--- src/rtl/imm_pack.sv ---
`default_nettype none
// ============================================================================
// Module      : imm_pack
// Description : Packs a 32-bit constant into the 24-bit instruction immediate
//               field for a given imm_src format; 2-stage valid/ready pipe
//               with range-error flag and saturating error counter.
// Revision    : 1.0 - initial release
// ============================================================================
module imm_pack #(
  parameter int ERR_CNT_W = 16
) (
  input  logic                 clk,
  input  logic                 rst_n,
  input  logic                 in_valid,
  output logic                 in_ready,
  input  logic [31:0]          in_value,
  input  logic [1:0]           in_imm_src,
  output logic                 out_valid,
  input  logic                 out_ready,
  output logic [23:0]          out_imm,
  output logic [1:0]           out_imm_src,
  output logic                 out_err,
  output logic [ERR_CNT_W-1:0] err_count,
  input  logic                 err_clr
);

  localparam logic [1:0] c_SRC_10 = 2'd0;
  localparam logic [1:0] c_SRC_12 = 2'd1;
  localparam logic [1:0] c_SRC_20 = 2'd2;

  logic                 r_s1_valid;
  logic [31:0]          r_s1_value;
  logic [1:0]           r_s1_src;
  logic                 r_out_valid;
  logic [23:0]          r_out_imm;
  logic [1:0]           r_out_src;
  logic                 r_out_err;
  logic [ERR_CNT_W-1:0] r_err_count;

  logic [23:0]          w_imm;
  logic                 w_err;
  logic                 w_in_fire;
  logic                 w_out_fire;
  logic                 w_s1_adv;

  // Encoding is combinational from s1 so the output register is the only one after it.
  always_comb begin
    w_imm = '0;
    w_err = 1'b0;
    case (r_s1_src)
      c_SRC_10: begin
        w_imm = {14'd0, r_s1_value[9:0]};
        w_err = |r_s1_value[31:10];
      end
      c_SRC_12: begin
        w_imm = {12'd0, r_s1_value[11:0]};
        w_err = |r_s1_value[31:12];
      end
      c_SRC_20: begin
        w_imm = {4'd0, r_s1_value[19:0]};
        w_err = |r_s1_value[31:20];
      end
      default: begin
        w_imm = '0;
        w_err = 1'b1;
      end
    endcase
  end

  assign w_s1_adv   = r_s1_valid && (!r_out_valid || out_ready);
  assign in_ready   = !r_s1_valid || !r_out_valid || out_ready;
  assign w_in_fire  = in_valid && in_ready;
  assign w_out_fire = r_out_valid && out_ready;

  always_ff @(posedge clk or negedge rst_n) begin
    if (!rst_n) begin
      r_s1_valid <= 1'b0;
      r_s1_value <= '0;
      r_s1_src   <= '0;
    end else if (w_in_fire) begin
      r_s1_valid <= 1'b1;
      r_s1_value <= in_value;
      r_s1_src   <= in_imm_src;
    end else if (w_s1_adv) begin
      r_s1_valid <= 1'b0;
    end
  end

  always_ff @(posedge clk or negedge rst_n) begin
    if (!rst_n) begin
      r_out_valid <= 1'b0;
      r_out_imm   <= '0;
      r_out_src   <= '0;
      r_out_err   <= 1'b0;
    end else if (w_s1_adv) begin
      r_out_valid <= 1'b1;
      r_out_imm   <= w_imm;
      r_out_src   <= r_s1_src;
      r_out_err   <= w_err;
    end else if (out_ready) begin
      r_out_valid <= 1'b0;
    end
  end

  // Clear takes priority over a same-cycle erroring transfer.
  always_ff @(posedge clk or negedge rst_n) begin
    if (!rst_n) begin
      r_err_count <= '0;
    end else if (err_clr) begin
      r_err_count <= '0;
    end else if (w_out_fire && r_out_err && !(&r_err_count)) begin
      r_err_count <= r_err_count + 1'b1;
    end
  end

  assign out_valid   = r_out_valid;
  assign out_imm     = r_out_imm;
  assign out_imm_src = r_out_src;
  assign out_err     = r_out_err;
  assign err_count   = r_err_count;

endmodule
`default_nettype wire

--- config.mk ---
export PLATFORM = asap7
export DESIGN_NAME = imm_pack
export DESIGN_NICKNAME = d
export VERILOG_FILES = /design/src/rtl/imm_pack.sv
export SDC_FILE = /design/constraint.sdc
export NUM_CORES = 1
export LEC_CHECK = 0
export BUFFER_PORTS_ARGS = -buffer_cell BUFx4_ASAP7_75t_R
export CORE_ASPECT_RATIO = 0.6
export CORE_MARGIN = 0.75
export CORE_UTILIZATION = 45
export CORNER = BC
export CTS_CLUSTER_SIZE = 30
export DETAILED_ROUTE_END_ITERATION = 6
export PLACE_DENSITY_LB_ADDON = 0.3
export SLEW_MARGIN = 5
export SYNTH_ARGS = -nofsm -noshare
export SYNTH_HDL_FRONTEND = slang
export SYNTH_SLANG_ARGS = --single-unit
export TNS_END_PERCENT = 10
--- constraint.sdc ---
# times in ps, capacitances in fF
create_clock -name clk -period 340 [get_ports clk]
set_clock_uncertainty 5 [all_clocks]
set_input_delay 34 -clock clk [delete_from_list [all_inputs] [get_ports clk]]
set_output_delay 34 -clock clk [all_outputs]
set_load 1 [all_outputs]
==> impl_metrics.csv <==
group,metric,value,unit
die,ios,84,
route,wl_per_cell,1.63,um
clocking,tritoncts,"done",
layout,register_area,28.4,sq um
clocking,cts_buffers,9,
clocking,htree_num_levels,3,
critical_path,worstPathRequired,369,ps
route,drc_errors,0,
layout,drive_gt1_share,30.5,%
die,die_w,15.2,um
sta,timing.fmax,4420,MHz
synth,yosys-top-cells-area,"DFFASRHQNx1 56%, NOR2x1 7.4%, AO21x1 6.6%, OAI21x1 5.5%, OR3x1 4.7%",
sta,hold_viol,11,
sta,setup_viol,0,
clocking,cts_hold_buf,36,
synth,yosysWarnings,1,
pwr,power.density,11800,nW/um^2
clocking,clockBufferDepth,2,
sta,fin_crit,226,ps
critical_path,ff2ff_path_depth,5,
synth,synth-seq-area-share,56.2,%
sta,max_slew.worst_pin.slew,203,ps
layout,antenna_cells,0,
critical_path,crit_arrival,255,ps
critical_path,path_class,"reg -> reg",
placed_design,place_inst,532,
grt,grt_usage,8.28,%
route,route.vias.total,3600,
synth,ys_ff_latch,75,
critical_path,reg2reg_setup_slack,114,ps
synth,synth.distinct_cells,26,
critical_path,startpoint,"err_count[3]$_DFFE_PN0P_",
status,violations,"hold timing",
synth,syn_inst,332,
route,firstDrtPassIters,2,
grt,grt_pass1_vias,3372,
route,totalWireLength,952,um
synth,synthAdderAreaFrac,0,%
status,outcome,"finished, violations left",
sta,finalSetupTns,0,ps
layout,num-fill-cells,569,
synth,synth_area_per_cell,0.152,sq um
die,rows,30,
placed_design,numPortBuffers,79,
die,die_h,9.71,um
sta,relSlewSlack,36.5,%
min_path,hold_path_class,"in -> async",
route,antenna_left,0,
clocking,cts-root-buf,"BUFx4",
sta,slew_violations,0,
grt,grt.overflow.total,0,
layout,multi_input_area,18.7,sq um
placed_design,placed_cell_area,62.7,sq um
critical_path,r2r_end,"err_count[14]$_DFFE_PN0P_",
clocking,clock_sinks,75,
critical_path,r2r_start,"err_count[3]$_DFFE_PN0P_",
route,drtIter0Drc,79,
die,core,111,sq um
route,vias_per_cell,6.16,
synth,synth.largest_area_cell,"DFFASRHQNx1",
synth,synth_area,50.6,sq um
layout,stdcell_area,67.7,sq um
die,die-area,148,sq um
pwr,p_leak,31.6,nW
sta,timing.hold.ws,-5.36,ps
sta,timing.final.crit_share,66.5,%
synth,yosysTopAreaCellShare,56.2,%
pwr,peakVddDrop,3.35,mV
sta,rsz0062_at_grt,"false",
critical_path,cp-end-kind,"register",
clocking,insertion_delay,46,ps
grt,grt_max_degree,76,
grt,grt_pass1_wl,1.57,mm
die,start_util,45.7,%
critical_path,setup.worst_path.start_class,"register",
clocking,cts_setup_buffers,0,
clocking,clkTransAtPathRegs,17,ps
layout,postLayoutCoreUtil,61.1,%
layout,area_growth,33.7,%
critical_path,crit_fanout,6,
synth,synthXorXnorAreaFrac,2.88,%
layout,fin_cells,584,
synth,synth_comb_area_leader,"simple AND/OR/NAND/NOR gates",
synth,yosys.area_share.simple,20.1,%
flow_run,max-cap-violations,0,
clocking,cts_resized,0,
placed_design,post-dp-hpwl,669,um
placed_design,gp_congestion,0.590,
synth,synth_compound_area_share,14.0,%
layout,nets,558,
[Yosys cell counts]
master	count
DFFASRHQNx1	75
INVx1	47
NOR2x1	43
AO21x1	38
OR3x1	27
OAI21x1	24
BUFx2	18
AND2x2	9
XNOR2x2	8
AND3x1	6
OR4x1	6
AND4x1	4
AND5x1	4
NAND2x1	4
OA21x2	3
OR2x2	3
OA211x2	2
OAI22x1	2
OR5x1	2
AND2x4	1
AOI21x1	1
NOR3x1	1
OR4x2	1
TIEHIx1	1
TIELOx1	1
XNOR2x1	1
[where the power goes]
group	switching [mW]	internal (mW)	total [mW]	leakage, nW
registers	0.0355	0.298	0.334	8.30
clock network	0.114	0.176	0.290	2.03
logic	0.0810	0.0964	0.177	21.2
[layer usage]
| layer | global-route usage, % | vias up | wire, um |
|---|---|---|---|
| M7 | 0 | - | 0 |
| M6 | 0 | 0 | 0 |
| M5 | 3.10 | 0 | 46 |
| M4 | 3.06 | 61 | 96 |
| M3 | 14.3 | 228 | 425 |
| M2 | 20.8 | 1938 | 383 |
| M1 | - | 1373 | - |
[worst max-delay path, cell delays in order, from the launching register on]
cell         delay [ps]
DFFASRHQNx1          59
OR4x1                38
OR4x2                39
OR5x1                43
XNOR2x1              13
AND2x4               15
[cell type report]
| class | instances | share of cell area [%] |
|---|---|---|
| clock buffer | 15 | 3.34 |
| clock inverter | 1 | 0.108 |
| inverter | 47 | 3.04 |
| multi-input combinational | 190 | 27.7 |
| sequential | 75 | 42.0 |
| tap | 60 | 2.59 |
| tie | 79 | 5.11 |
| timing repair buffer | 117 | 16.1 |
[state kept, by name, indices dropped and copies added, names as in the netlist]
name and count:
r_s1_value 32, out_imm 20, err_count 16, out_imm_src 2, r_s1_src 2, out_err 1, out_valid 1, r_s1_valid 1
[stage by stage]
stage               power, mW  worst slack (ps)
floorplan               0.443               127
global placement        0.507               121
detailed placement      0.509               120
CTS                     0.804               116
global route            0.826               111
finish                  0.801               114
[layout by cell type (no fill, tap or decap)]
cell type    netlist  layout
OA211x2            2       2
AND4x1             4       4
OR5x1              2       2
XNOR2x1            1       1
INVx1             47      47
AND2x2             9       9
BUFx12             0       5
OR2x2              3       3
AO21x1            38      38
XNOR2x2            8       8
TIELOx1            1       4
OR3x1             27      27
NOR2x1            43      43
OR4x2              1       1
DFFASRHQNx1       75      75
TIEHIx1            1      75
AND3x1             6       6
BUFx4              0      88
BUFx6f             0       1
BUFx3              0       1
AOI21x1            1       1
NAND2x1            4       4
OAI22x1            2       2
OAI21x1           24      24
AND2x4             1       1
AND5x1             4       4
OA21x2             3       3
NOR3x1             1       1
INVx3              0       1
OR4x1              6       6
BUFx8              0       1
BUFx2             18      36
[kinds of logic (layout without fill, tap and decap cells)]
group | after synthesis | in the layout
AO/OA/AOI/OAI | 70 | 70
XOR/XNOR | 9 | 9
other | 2 | 79
buffers and inverters | 65 | 180
flip-flops | 75 | 75
AND/OR/NAND/NOR | 111 | 111
[how the worst max path moves through the flow]
stage,to
after floorplan,err_count[14]$_DFFE_PN0P_
after global placement,err_count[14]$_DFFE_PN0P_
after detailed placement,err_count[14]$_DFFE_PN0P_
after CTS,err_count[14]$_DFFE_PN0P_
after global routing,err_count[14]$_DFFE_PN0P_
final,err_count[14]$_DFFE_PN0P_
(Power assumes the default switching activity.)
